File: src/rtl/uart_defs.sv
// Shared UART definitions: scheduler FSM state encodings and baud-select codes.
// Used by uart_tx_sched, uart_tx and uart_rx.
package uart_defs;

    typedef enum logic [1:0] {
        StIdle   = 2'd0,
        StLaunch = 2'd1,
        StWait   = 2'd2
    } tx_state_e;

    typedef logic [2:0] bps_t;

    localparam bps_t Bps9600   = 3'd0;
    localparam bps_t Bps19200  = 3'd1;
    localparam bps_t Bps38400  = 3'd2;
    localparam bps_t Bps57600  = 3'd3;
    localparam bps_t Bps115200 = 3'd4;

endpackage

File: src/rtl/uart_sync_fifo.sv
// Single-clock FIFO with registered full/empty and an occupancy count.
// Full rejects a push even when a pop happens in the same cycle.
module uart_sync_fifo #(
    parameter int unsigned WIDTH = 8,
    parameter int unsigned DEPTH = 8
) (
    input  logic                     clk_i,
    input  logic                     rst_i,
    input  logic                     push_i,
    input  logic [WIDTH-1:0]         push_data_i,
    input  logic                     pop_i,
    output logic [WIDTH-1:0]         head_o,
    output logic                     full_o,
    output logic                     empty_o,
    output logic [$clog2(DEPTH):0]   level_o
);

    localparam int unsigned AW = $clog2(DEPTH);

    logic [WIDTH-1:0] mem_q [DEPTH];
    logic [AW-1:0]    wr_ptr_q, rd_ptr_q;
    logic [AW:0]      level_q, level_d;
    logic             full_q, empty_q;
    logic             do_push, do_pop;

    assign do_push = push_i && !full_q;
    assign do_pop  = pop_i && !empty_q;

    always_comb begin
        level_d = level_q;
        if (do_push && !do_pop) begin
            level_d = level_q + (AW+1)'(1);
        end else if (!do_push && do_pop) begin
            level_d = level_q - (AW+1)'(1);
        end
    end

    always_ff @(posedge clk_i) begin
        if (rst_i) begin
            wr_ptr_q <= '0;
            rd_ptr_q <= '0;
            level_q  <= '0;
            full_q   <= 1'b0;
            empty_q  <= 1'b1;
        end else begin
            if (do_push) wr_ptr_q <= wr_ptr_q + AW'(1);
            if (do_pop)  rd_ptr_q <= rd_ptr_q + AW'(1);
            level_q <= level_d;
            full_q  <= (level_d == (AW+1)'(DEPTH));
            empty_q <= (level_d == '0);
        end
    end

    // Storage has no reset; occupancy is tracked by the pointers.
    always_ff @(posedge clk_i) begin
        if (do_push) mem_q[wr_ptr_q] <= push_data_i;
    end

    assign head_o  = mem_q[rd_ptr_q];
    assign full_o  = full_q;
    assign empty_o = empty_q;
    assign level_o = level_q;

endmodule

File: src/rtl/uart_tx_sched.sv
// Round-robin two-requester transmit scheduler in front of uart_tx: buffers bytes,
// launches one frame at a time, times out stuck frames and applies baud changes between frames.
module uart_tx_sched
    import uart_defs::*;
#(
    parameter int unsigned FIFO_DEPTH  = 8,
    parameter int unsigned TIMEOUT_CYC = 524288,
    parameter logic [2:0]  BPS_RST     = 3'd2
) (
    input  logic                          i_sys_clk,
    input  logic                          i_sys_rst,
    input  logic                          i_req0_valid,
    input  logic [7:0]                    i_req0_data,
    output logic                          o_req0_ready,
    input  logic                          i_req1_valid,
    input  logic [7:0]                    i_req1_data,
    output logic                          o_req1_ready,
    input  logic                          i_cfg_wr,
    input  logic [2:0]                    i_cfg_bps,
    output logic [7:0]                    o_tx_data,
    output logic                          o_tx_flag,
    output logic [2:0]                    o_tx_bps,
    input  logic                          i_tx_finsh,
    input  logic                          i_err_clr,
    output logic                          o_busy,
    output logic [$clog2(FIFO_DEPTH):0]   o_fifo_level,
    output logic                          o_timeout_err
);

    localparam int unsigned TW = $clog2(TIMEOUT_CYC);

    tx_state_e   state_q, state_d;
    logic [TW-1:0] cnt_q, cnt_d;
    logic [7:0]  data_q, data_d;
    logic        last_q;
    logic        err_q;
    logic        pend_q;
    bps_t        pend_bps_q, bps_q;

    logic        grant0, grant1;
    logic        fifo_full, fifo_empty;
    logic        push, pop, apply, to_set;
    logic [7:0]  push_data, head;

    // last_q = 1 means the previous accepted write came from req1.
    assign grant0       = i_req0_valid && (!i_req1_valid || last_q);
    assign grant1       = i_req1_valid && !grant0;
    assign o_req0_ready = grant0 && !fifo_full;
    assign o_req1_ready = grant1 && !fifo_full;
    assign push         = (i_req0_valid && o_req0_ready) || (i_req1_valid && o_req1_ready);
    assign push_data    = grant0 ? i_req0_data : i_req1_data;

    uart_sync_fifo #(
        .WIDTH (8),
        .DEPTH (FIFO_DEPTH)
    ) u_fifo (
        .clk_i       (i_sys_clk),
        .rst_i       (i_sys_rst),
        .push_i      (push),
        .push_data_i (push_data),
        .pop_i       (pop),
        .head_o      (head),
        .full_o      (fifo_full),
        .empty_o     (fifo_empty),
        .level_o     (o_fifo_level)
    );

    always_comb begin
        state_d = state_q;
        cnt_d   = cnt_q;
        data_d  = data_q;
        pop     = 1'b0;
        apply   = 1'b0;
        to_set  = 1'b0;
        unique case (state_q)
            StIdle: begin
                // A pending baud change is applied before the next frame starts.
                if (pend_q) begin
                    apply = 1'b1;
                end else if (!fifo_empty) begin
                    pop     = 1'b1;
                    data_d  = head;
                    state_d = StLaunch;
                end
            end
            StLaunch: begin
                cnt_d   = '0;
                state_d = StWait;
            end
            StWait: begin
                if (i_tx_finsh) begin
                    state_d = StIdle;
                end else if (cnt_q == TW'(TIMEOUT_CYC - 1)) begin
                    to_set  = 1'b1;
                    state_d = StIdle;
                end else begin
                    cnt_d = cnt_q + TW'(1);
                end
            end
            default: state_d = StIdle;
        endcase
    end

    always_ff @(posedge i_sys_clk) begin
        if (i_sys_rst) begin
            state_q    <= StIdle;
            cnt_q      <= '0;
            data_q     <= 8'h00;
            last_q     <= 1'b1;
            err_q      <= 1'b0;
            pend_q     <= 1'b0;
            pend_bps_q <= BPS_RST;
            bps_q      <= BPS_RST;
        end else begin
            state_q <= state_d;
            cnt_q   <= cnt_d;
            data_q  <= data_d;
            if (push) last_q <= grant1;
            if (to_set) begin
                err_q <= 1'b1;
            end else if (i_err_clr) begin
                err_q <= 1'b0;
            end
            if (apply) bps_q <= pend_bps_q;
            // A new write in the apply cycle re-arms the pending bit with the new value.
            if (i_cfg_wr) begin
                pend_q     <= 1'b1;
                pend_bps_q <= i_cfg_bps;
            end else if (apply) begin
                pend_q <= 1'b0;
            end
        end
    end

    assign o_tx_data     = data_q;
    assign o_tx_flag     = (state_q == StLaunch);
    assign o_tx_bps      = bps_q;
    assign o_busy        = (state_q != StIdle) || !fifo_empty;
    assign o_timeout_err = err_q;

endmodule

File: config.mk
export PLATFORM = asap7
export DESIGN_NAME = uart_tx_sched
export DESIGN_NICKNAME = d
export VERILOG_FILES = /design/src/rtl/uart_defs.sv /design/src/rtl/uart_sync_fifo.sv /design/src/rtl/uart_tx_sched.sv
export SDC_FILE = /design/constraint.sdc
export NUM_CORES = 1
export LEC_CHECK = 0
export BUFFER_PORTS_ARGS = -buffer_cell BUFx4_ASAP7_75t_R
export CELL_PAD_IN_SITES_DETAIL_PLACEMENT = 1
export CELL_PAD_IN_SITES_GLOBAL_PLACEMENT = 2
export CORE_MARGIN = 1
export CORE_UTILIZATION = 35
export CORNER = TC
export CTS_BUF_LIST = BUFx8_ASAP7_75t_R
export DETAILED_ROUTE_END_ITERATION = 10
export GPL_ROUTABILITY_DRIVEN = 0
export PLACE_DENSITY_LB_ADDON = 0.1
export SKIP_LAST_GASP = 1
export SLEW_MARGIN = 5
export SYNTH_ARGS = -nofsm -noshare
export SYNTH_HDL_FRONTEND = slang
export SYNTH_SLANG_ARGS = --single-unit
File: constraint.sdc
# times in ps, capacitances in fF
create_clock -name i_sys_clk -period 461 [get_ports i_sys_clk]
set_input_delay 92.2 -clock i_sys_clk [delete_from_list [all_inputs] [get_ports i_sys_clk]]
set_output_delay 92.2 -clock i_sys_clk [all_outputs]
set_load 0.5 [all_outputs]
* Yosys cells after proc, flatten, opt, wreduce, memory -nomap -nowiden
Memory sizes are Yosys's and may differ from the RTL's. A register that Yosys moved wholly into a read port is not among the register bits.
Cells that the tools add are included.
** Storage, ports and cells
- Flip-flop bits (word level) :: 42
- RAM bits :: 64
- Input port bits :: 26
- Output and inout port bits :: 20
- Logic and storage cells :: 82
- Memories :: 1
** Cells by class
- Add/sub/neg operators :: 5
- Eq/ne operators :: 9
- Multiplexer cells :: 25
- Bitwise logic cells :: 2
- Reduce and logical (&&, ||, !) cells :: 28
** Memories
- u_fifo.mem_q :: depth 8, width 8, read ports 1, clocked after memory_dff 1, wr ports 1, RTL line uart_sync_fifo.sv:20 : logic [WIDTH-1:0] mem_q [DEPTH];
** Operators with widths (number)
- $mux 19 :: 2
- $pmux 19 s2 :: 1
- $add 19x1->19 const B :: 1
- $eq 19x19->1 const B :: 1
- $mux 1 :: 14
- $logic_and 1x1->1 :: 10
- $reduce_and 3->1 :: 3
- $mux 2 :: 4
- $mux 4 :: 2
- $mux 8 :: 1
- $ne 2x2->1 const B :: 4
- $reduce_bool 2->1 :: 4
- $add 3x1->3 const B :: 2
- $logic_not 1->1 :: 6
- $pmux 2 s3 :: 1
- $add 4x1->4 const B :: 1
- $eq 4x4->1 const B :: 1
- $logic_not 4->1 :: 1
- $sub 4x1->4 const B :: 1
- $logic_or 1x1->1 :: 3
- $ne 3x3->1 const B :: 1
- $eq 2x1->1 const B :: 1
- $eq 2x2->1 const B :: 1
- $logic_not 2->1 :: 1
- $not 1->1 :: 2

* Depth between registers and ports, before layout
Gate-level depths: netlist of the first run.
- Depth in word-level cells :: 14
- Mapped depth :: 7
- Gate-level depth less buffers :: 5

* Hierarchy
A second synthesis of the first run with hierarchy kept.
** Unflattened totals
- Cell total of the unflattened synthesis :: 662
- Area, all modules :: 83.777 µm²
** Modules (own cells, without submodules)
- uart_sync_fifo :: instances 1, cells an instance 419, area each 55.069 µm², sequential area each 23.036 µm²
- uart_tx_sched :: instances 1, cells an instance 243, area each 28.708 µm², sequential area each 11.081 µm²

* Worst setup path before layout of the first run
No wires, ideal clock.
- Path kind :: input port to flip-flop
- Start :: input i_req0_valid
- End :: memory u_fifo.mem_q[7][6]
- Setup time :: 18.9 ps
- Arrival :: 284.9 ps
- Data required time :: 442.1 ps
- Slack :: 157.2 ps
- Stages :: 7
- Buffers on the path :: 2
- Cells stage by stage :: OAI21x1 -> OR2x2 -> OR3x1 -> BUFx2 -> BUFx2 -> NAND2x1 -> OA21x2
** On the way
- Cells in the longest elaborated chain, start to end :: 9
- Elaborated cells on any way between the ends :: 12
- Classes of those cells :: 3 x mux; 9 x reduce/logical
** Ends and longest elaborated chain
- start: declaration :: RTL line uart_tx_sched.sv:12 : input logic i_req0_valid,
- $logic_and 1x1->1 :: RTL line uart_tx_sched.sv:46 : assign grant0 = i_req0_valid && (!i_req1_valid || last_q);
- $logic_not 1->1 :: RTL line uart_tx_sched.sv:47 : assign grant1 = i_req1_valid && !grant0;
- $logic_and 1x1->1 :: RTL line uart_tx_sched.sv:47
- $logic_and 1x1->1 :: RTL line uart_tx_sched.sv:49 : assign o_req1_ready = grant1 && !fifo_full;
- $logic_and 1x1->1 :: RTL line uart_tx_sched.sv:50 : assign push = (i_req0_valid && o_req0_ready) || (i_req1_valid && o_req1_ready);
- $logic_or 1x1->1 :: RTL line uart_tx_sched.sv:50
- $logic_and 1x1->1 :: RTL line uart_sync_fifo.sv:26 : assign do_push = push_i && !full_q;
- $mux 1 :: RTL line uart_sync_fifo.sv:56 : if (do_push) mem_q[wr_ptr_q] <= push_data_i;
- $mux 1 (implied by the code) :: RTL line uart_sync_fifo.sv:56
- end: declaration :: RTL line uart_sync_fifo.sv:20
Parallel ways exist; a longest one is shown, timed or not.

* Worst setup path in the final report of the first run
- Start :: register cnt_q[0]
- End :: register cnt_q[2]
** On the way
- Cells in the longest elaborated chain, start to end :: 4
- Elaborated cells on any way between the ends :: 7
- Classes of those cells :: 1 x add/sub; 2 x eq/ne; 3 x mux; 1 x reduce/logical
** Ends and longest elaborated chain
- start: declaration :: RTL line uart_tx_sched.sv:33 : logic [TW-1:0] cnt_q, cnt_d;
- start signal: assignment :: RTL line uart_tx_sched.sv:116 : cnt_q <= cnt_d;
- $add 19x1->19 :: RTL line uart_tx_sched.sv:97 : cnt_d = cnt_q + TW'(1);
- $mux 19 :: RTL line uart_tx_sched.sv:93 : end else if (cnt_q == TW'(TIMEOUT_CYC - 1)) begin
- $mux 19 :: RTL line uart_tx_sched.sv:91 : if (i_tx_finsh) begin
- $pmux 19 s2 :: RTL line uart_tx_sched.sv:75 : unique case (state_q)
Parallel ways exist; a longest one is shown, timed or not. The select of a mux whose other input is x is not followed.
A chain may end at the register's enable or synchronous reset.

==> flow_summary.toml, run 1 <==
[power_and_ir_drop]
pwr_density_cell_nw_per_um2 = 11800
power.share.sequential_pct = 45.0
power.share.clock_pct = 26.0
combinationalPowerShare_pct = 29.0
switching_power_uw = 301
power.internal_uw = 759
peakVddDrop_v = 0.00260
p_sw_share_pct = 28.4
leakagePower_nw = 78.9

[worst_hold_path]
min-delay-path-class = "input pin to flip-flop"
min-delay-start = "i_sys_rst"

[clock_tree]
cts_max_path_buffers = 2
tritoncts.num_buffers = 17
clk-insertion-delay-late_ps = 64
cts.repair_timing.setup_buffer_count = 0
cts_tree = "done"
cts-root-buf = "BUFx8_ASAP7_75t_R"
clkSlewWorstSetupHoldPaths_ps = 16
post_cts_resized = 0
postCtsHoldBufs = 0
clock_tree.htree_level_count = 4
clock_sinks = 114

[yosys]
yosys_warnings = 1
post_synth.cell_area_avg_sq_um = 0.124
synth-seq-cells = 114
post_synth_num_cell_types = 28
share_of_yosys_cell_area_claimed_by_the_top_area_cell_type_pct = 41.5
total_standard_cell_area_after_synthesis_sq_um = 80.1
synth_top_cell_by_area = "DFFHQNx1_ASAP7_75t_R"
seq_area_frac_synth_pct = 41.5
synth.area.top_cells = "DFFHQNx1_ASAP7_75t_R 41%, NAND2x1_ASAP7_75t_R 12%, OA21x2_ASAP7_75t_R 8.9%"
number_of_nets_in_the_synthesized_netlist = 670
post_synth_inst_count = 644

[routing]
detail_route.wirelength_mm = 1.70
route.m4.wl_um = 93
m3RoutedLength_um = 815
vias = 5455
route.detailed.wl_per_inst_um = 2.14
detailedRoute.firstIterationViolations = 79
vias_per_cell = 6.88
drc_errors = 0
drtPass1Iterations = 3
antenna_left = 0
wl_m2_um = 768
highest-signal-layer = "M5"

[finish]
layout-drive-gt1-share_pct = 34.7
finish.net_count = 696
insertedDiodeCount = 0
mostFrequentLayoutCell = "DFFHQNx1_ASAP7_75t_R"
syn2layout_area_growth_pct = 11.8
highest_count_cells_in_the_layout_ignoring_fill_and_taps = "113 x DFFHQNx1_ASAP7_75t_R, 108 x NAND2x1_ASAP7_75t_R, 84 x INVx1_ASAP7_75t_R"

[timing]
max_clock_freq_mhz = 2760
slew_headroom_pct = 43.5
post-route-period-util_pct = 78.7
report.final.hold_viol_count = 0
slew_of_the_pin_with_the_lowest_slew_margin_ps = 181
maxSlewViolCount = 0
timing.clock.skew_ps = 4.84
grt_setup_unrepaired = "no"
layout_min_cycle_time_ps = 363
hold_slack_ps = 60.3
final.setup.tns_ps = 0
setup_viol = 0

[grt]
first_global_vias = 5276
grt_max_degree = 68
grt_overflow = 0
grt_usage_pct = 7.16
grt_pass1_wl_mm = 2.70

[floorplanning]
die_area_sq_um = 293
die_span_x_um = 17.1
placement_row_count = 55
start_util_pct = 35.8
io_pins = 46
coreArea_sq_um = 224
die_height_um = 17.1

[run_status]
status = "finished, final reports clean"

[critical_path]
setup.worst_path.start = "cnt_q[0]"
critical_path.reg2reg.startpoint = "cnt_q[0]"
path_max_fanout = 22
critPathArrivalTime_ps = 414
cp.required_ps = 512
criticalPathCategory = "flip-flop to flip-flop"
start_kind = "flip-flop"
worstSetupEndpointType = "flip-flop"

[flow_run]
max_cap_violation_count = 0

[place]
place.detailed.hpwl_mm = 1.16
buffer_ports.inserted = 45
## sequential cells by signal, indices dropped and copies added, names as in the netlist, 2 cells and up
signal           count
u_fifo.rd_ptr_q      3
o_tx_data            8
u_fifo.level_o       4
u_fifo.mem_q        64
o_tx_bps             3
state_q              2
u_fifo.wr_ptr_q      3
pend_bps_q           3
cnt_q               19
## metal layers
| metal | global-route usage (%) | vias to the layer above |
|---|---|---|
| M1 | - | 2222 |
| M2 | 16.9 | 3027 |
| M3 | 14.2 | 176 |
| M4 | 2.37 | 30 |
| M5 | 1.42 | 0 |
| M6 | 0 | 0 |
| M7 | 0 | - |
## worst paths after layout
path / cells after the start / slack [ps] / end
worst max-delay path: 5 / 98 / cnt_q[2]
worst min-delay path: 2 / 60 / o_timeout_err
worst max register to register: 5 / 98 / cnt_q[2]
worst min register to register: 1 / 65 / cnt_q[15]
## worst max-delay path, stage by stage, from the launching register on
cell and delay, ps:
DFFHQNx1_ASAP7_75t_R 67, OR5x1_ASAP7_75t_R 67, NOR3x1_ASAP7_75t_R 34, AO32x1_ASAP7_75t_R 103
AO22x1_ASAP7_75t_R 52, OA21x2_ASAP7_75t_R 22
## power by group through the flow
stage / logic, mW / registers (mW) / clock network [mW]
after CTS: 0.311 / 0.478 / 0.281
after global placement: 0.307 / 0.487 / 0
after detailed placement: 0.309 / 0.487 / 0
after floorplan: 0.268 / 0.482 / 0
after global routing: 0.325 / 0.482 / 0.291
final: 0.308 / 0.477 / 0.276
## synth_stat cells
master and instances:
DFFHQNx1_ASAP7_75t_R 114, NAND2x1_ASAP7_75t_R 108, INVx1_ASAP7_75t_R 81, OA21x2_ASAP7_75t_R 70, OA211x2_ASAP7_75t_R 47, BUFx2_ASAP7_75t_R 38
OR3x1_ASAP7_75t_R 38, AO21x1_ASAP7_75t_R 37, AND2x2_ASAP7_75t_R 20, AND3x1_ASAP7_75t_R 14, AO32x1_ASAP7_75t_R 11, OR2x2_ASAP7_75t_R 11
XNOR2x2_ASAP7_75t_R 8, OAI21x1_ASAP7_75t_R 7, OR4x1_ASAP7_75t_R 6, AND4x1_ASAP7_75t_R 5, NOR2x1_ASAP7_75t_R 5, NOR3x1_ASAP7_75t_R 5
AOI21x1_ASAP7_75t_R 4, BUFx3_ASAP7_75t_R 3, OR5x1_ASAP7_75t_R 3, AND5x1_ASAP7_75t_R 2, AOI211x1_ASAP7_75t_R 2, AND3x2_ASAP7_75t_R 1
AO221x1_ASAP7_75t_R 1, AO22x1_ASAP7_75t_R 1, BUFx4f_ASAP7_75t_R 1, OR3x2_ASAP7_75t_R 1
## cells by family (layout without fill, tap and decap cells)
kind of cell	count (synthesis)	in the layout	share of synthesized area [%]
DFF	114	114	41.5
and+or+nand+nor	219	219	24.8
AOI/OAI and AO/OA	180	180	23.8
buffers and inverters	123	162	8.35
xor gates and xnor gates	8	8	1.60
## through the flow
stage / total power, mW / std cells / worst slack [ps] / instance area (sq um) / util (%)
2_1_floorplan: 0.750 / 644 / 157 / 80.1 / -
3_3_place_gp: 0.794 / 761 / 103 / 85.3 / 38.1
3_5_place_dp: 0.797 / 761 / 97.6 / 85.3 / 38.1
4_1_cts: 1.07 / 793 / 103 / 89.6 / 40.0
5_1_grt: 1.10 / 793 / 88.4 / 89.6 / 40.0
6_report: 1.06 / 793 / 98.0 / 89.6 / 40.0
## area by class of cell
type	count	area (sq um)
Fill cell	1313	134
Multi-Input combinational cell	407	40.2
Sequential cell	114	33.3
Timing Repair Buffer	49	5.06
Inverter	81	3.54
Clock buffer	20	3.50
Tap cell	110	3.21
Clock inverter	12	0.802
No activity file was read; power rests on OpenSTA's default activity.
==> inputs of run 2 (changes only) <==
--- a/config.mk
+++ b/config.mk
@@ -5,6 +5,7 @@
 export SDC_FILE = /design/constraint.sdc
 export NUM_CORES = 1
 export LEC_CHECK = 0
+export ABC_AREA = 1
 export BUFFER_PORTS_ARGS = -buffer_cell BUFx4_ASAP7_75t_R
 export CELL_PAD_IN_SITES_DETAIL_PLACEMENT = 1
 export CELL_PAD_IN_SITES_GLOBAL_PLACEMENT = 2
==> constraint.sdc (replaced) <==
# times in ps, capacitances in fF
create_clock -name i_sys_clk -period 370 [get_ports i_sys_clk]
set_input_delay 74 -clock i_sys_clk [delete_from_list [all_inputs] [get_ports i_sys_clk]]
set_output_delay 74 -clock i_sys_clk [all_outputs]
set_load 0.5 [all_outputs]
==> flow_summary.toml, run 2 <==
[yosys]
total_standard_cell_area_after_synthesis_sq_um = 85.6
ys_async_sr_fraction_pct = 0
post_synth_num_cell_types = 23
number_of_nets_in_the_synthesized_netlist = 727
post_synth_inst_count = 701
post_synth.cell_area_avg_sq_um = 0.122
synth_top_cell_by_area = "DFFHQNx1_ASAP7_75t_R"
synth.area.top_cells = "DFFHQNx1_ASAP7_75t_R 39%, AO21x1_ASAP7_75t_R 15%, NOR2x1_ASAP7_75t_R 14%"
synth_most_common_cell = "AO21x1_ASAP7_75t_R"
yosys_warnings = 1
share_of_yosys_cell_area_claimed_by_the_top_area_cell_type_pct = 38.8
ys.flop_type = "DFFHQNx1_ASAP7_75t_R"
synth-seq-cells = 114
seq_area_frac_synth_pct = 38.8
synth_top_cells_by_count = "143 x AO21x1_ASAP7_75t_R, 137 x NOR2x1_ASAP7_75t_R, 114 x DFFHQNx1_ASAP7_75t_R"

[clock_tree]
cts.repair_timing.setup_buffer_count = 0
post_cts_resized = 0
clock_sinks = 114
clkSlewWorstSetupHoldPaths_ps = 16
cts_tree = "done"
clk-insertion-delay-late_ps = 62
tritoncts.num_buffers = 17
cts_max_path_buffers = 2
clock_tree.htree_level_count = 4
cts-root-buf = "BUFx8_ASAP7_75t_R"
postCtsHoldBufs = 0

[finish]
layout-drive-gt1-share_pct = 17.4
syn2layout_area_growth_pct = 12.7
ff_latch_area_sq_um = 33.2
regMostFlops = "u_fifo.mem_q"
highest_count_cells_in_the_layout_ignoring_fill_and_taps = "143 x AO21x1_ASAP7_75t_R, 137 x NOR2x1_ASAP7_75t_R, 114 x DFFHQNx1_ASAP7_75t_R"
largest_register_ff_count = 64
mostFrequentLayoutCell = "AO21x1_ASAP7_75t_R"
fillerInstances = 1501
finish.net_count = 771
insertedDiodeCount = 0
multiInputGateArea_sq_um = 46.2

[place]
place.detailed.hpwl_mm = 1.21
buffer_ports.inserted = 45

[worst_hold_path]
min_delay_path_depth = 2
min-delay-start = "i_cfg_wr"
min-delay-path-class = "input pin to flip-flop"
min_to = "pend_bps_q[1]"

[routing]
drc_errors = 0
vias_per_cell = 6.44
drtPass1Iterations = 3
m3RoutedLength_um = 894
route.detailed.wl_per_inst_um = 2.05
wl_m2_um = 786
route.m4.wl_um = 82
vias = 5612
detailedRoute.firstIterationViolations = 63
detail_route.wirelength_mm = 1.79
antenna_left = 0

[timing]
final.setup.tns_ps = 0
setup_viol = 0
report.final.hold_viol_count = 0
maxSlewViolCount = 0
layout_min_cycle_time_ps = 335
post-route-period-util_pct = 90.4
timing.clock.skew_ps = 4.32
slew_of_the_pin_with_the_lowest_slew_margin_ps = 175
slew_headroom_pct = 45.5
grt_setup_unrepaired = "no"
max_clock_freq_mhz = 2990
hold_slack_ps = 28.8

[power_and_ir_drop]
peakVddDrop_v = 0.00336
power.share.sequential_pct = 45.5
power.share.clock_pct = 25.7
p_sw_share_pct = 30.2
leakagePower_nw = 81.0
totalPowerFinal_mw = 1.37
combinationalPowerShare_pct = 28.8
switching_power_uw = 413
power.internal_uw = 953
pwr_density_cell_nw_per_um2 = 14200

[floorplanning]
die_span_x_um = 17.6
placement_row_count = 57
die_area_sq_um = 311
io_pins = 46
coreArea_sq_um = 240
start_util_pct = 35.6
die_height_um = 17.6

[flow_run]
max_cap_violation_count = 0

[grt]
grt_max_degree = 35
grt_pass1_wl_mm = 2.87
first_global_vias = 5777
grt_overflow = 0
grt_usage_pct = 7.37

[critical_path]
criticalPathCategory = "flip-flop to flip-flop"
worstSetupEndpointType = "flip-flop"
critical_path.cell_chain = "NOR2x2 > NAND2x2 > NOR2x2 > NAND3x1 > OAI21x1 > NAND2x2 > NAND2x1 > AOI21x1"
worst_path_largest_cell_delay_ps = 70
start_kind = "flip-flop"
critical_path.reg2reg.startpoint = "cnt_q[0]"
setup.reg_to_reg.worst_slack_ps = 35
timing.critical_path.slowest_stage_cell = "DFFHQNx1_ASAP7_75t_R"
cp.required_ps = 414
critPathArrivalTime_ps = 379
reg2reg_depth = 8
path_max_fanout = 17
setup.worst_path.start = "cnt_q[0]"
worst_r2r_endpoint = "cnt_q[8]"

[run_status]
status = "finished, final reports clean"
## run 2: area by class of cell
type	count	share of cell area, %
clock buffers	21	3.81
clock inverters	11	0.771
well taps	114	3.45
flip-flops and latches	114	34.5
multi-input cells	484	47.9
repair buffers	64	6.67
inverters	64	2.95
## run 2: how the worst max path moves through the flow
stage | cells past startpoint | to
finish | 8 | cnt_q[8]
global route | 8 | cnt_q[8]
CTS | 8 | cnt_q[8]
detailed placement | 8 | cnt_q[15]
global placement | 8 | cnt_q[15]
floorplan | 9 | cnt_q[16]
## run 2: logic make-up after synthesis
| group | after synthesis | share of synthesized area, % |
|---|---|---|
| buffers and inverters | 103 | 7.19 |
| AND/OR/NAND/NOR | 252 | 26.9 |
| AO/OA/AOI/OAI | 226 | 25.9 |
| flip-flops | 114 | 38.8 |
| XOR/XNOR | 6 | 1.12 |
## run 2: metrics by stage
step	instances	utilization [%]	setup WS [ps]	instance area, sq um
after floorplan	701	-	62.6	85.6
after global placement	840	38.3	41.0	92.0
after detailed placement	840	38.3	36.7	92.0
after CTS	872	40.2	32.6	96.5
after global routing	872	40.2	16.9	96.5
final	872	40.2	35.4	96.5
## run 2: power by group through the flow
stage / Combinational (mW) / Sequential, mW / Clock [mW]
2_1_floorplan: 0.346 / 0.625 / 0
3_3_place_gp: 0.392 / 0.632 / 0
3_5_place_dp: 0.396 / 0.633 / 0
4_1_cts: 0.398 / 0.622 / 0.358
5_1_grt: 0.416 / 0.627 / 0.370
6_report: 0.393 / 0.621 / 0.352
## run 2: worst max-delay path: cells and delay by family, from the launching register on
kind	cells	cell delay, ps
simple gates	6	198
compound gates	2	43
flops	1	70
## run 2: per-layer routing
metal / part of all wire [%] / global-route usage, %
M6: 0 / 0
M2: 44 / 16.6
M7: 0 / 0
M3: 50 / 15.5
M4: 4.6 / 2.21
M5: 1.4 / 1.44
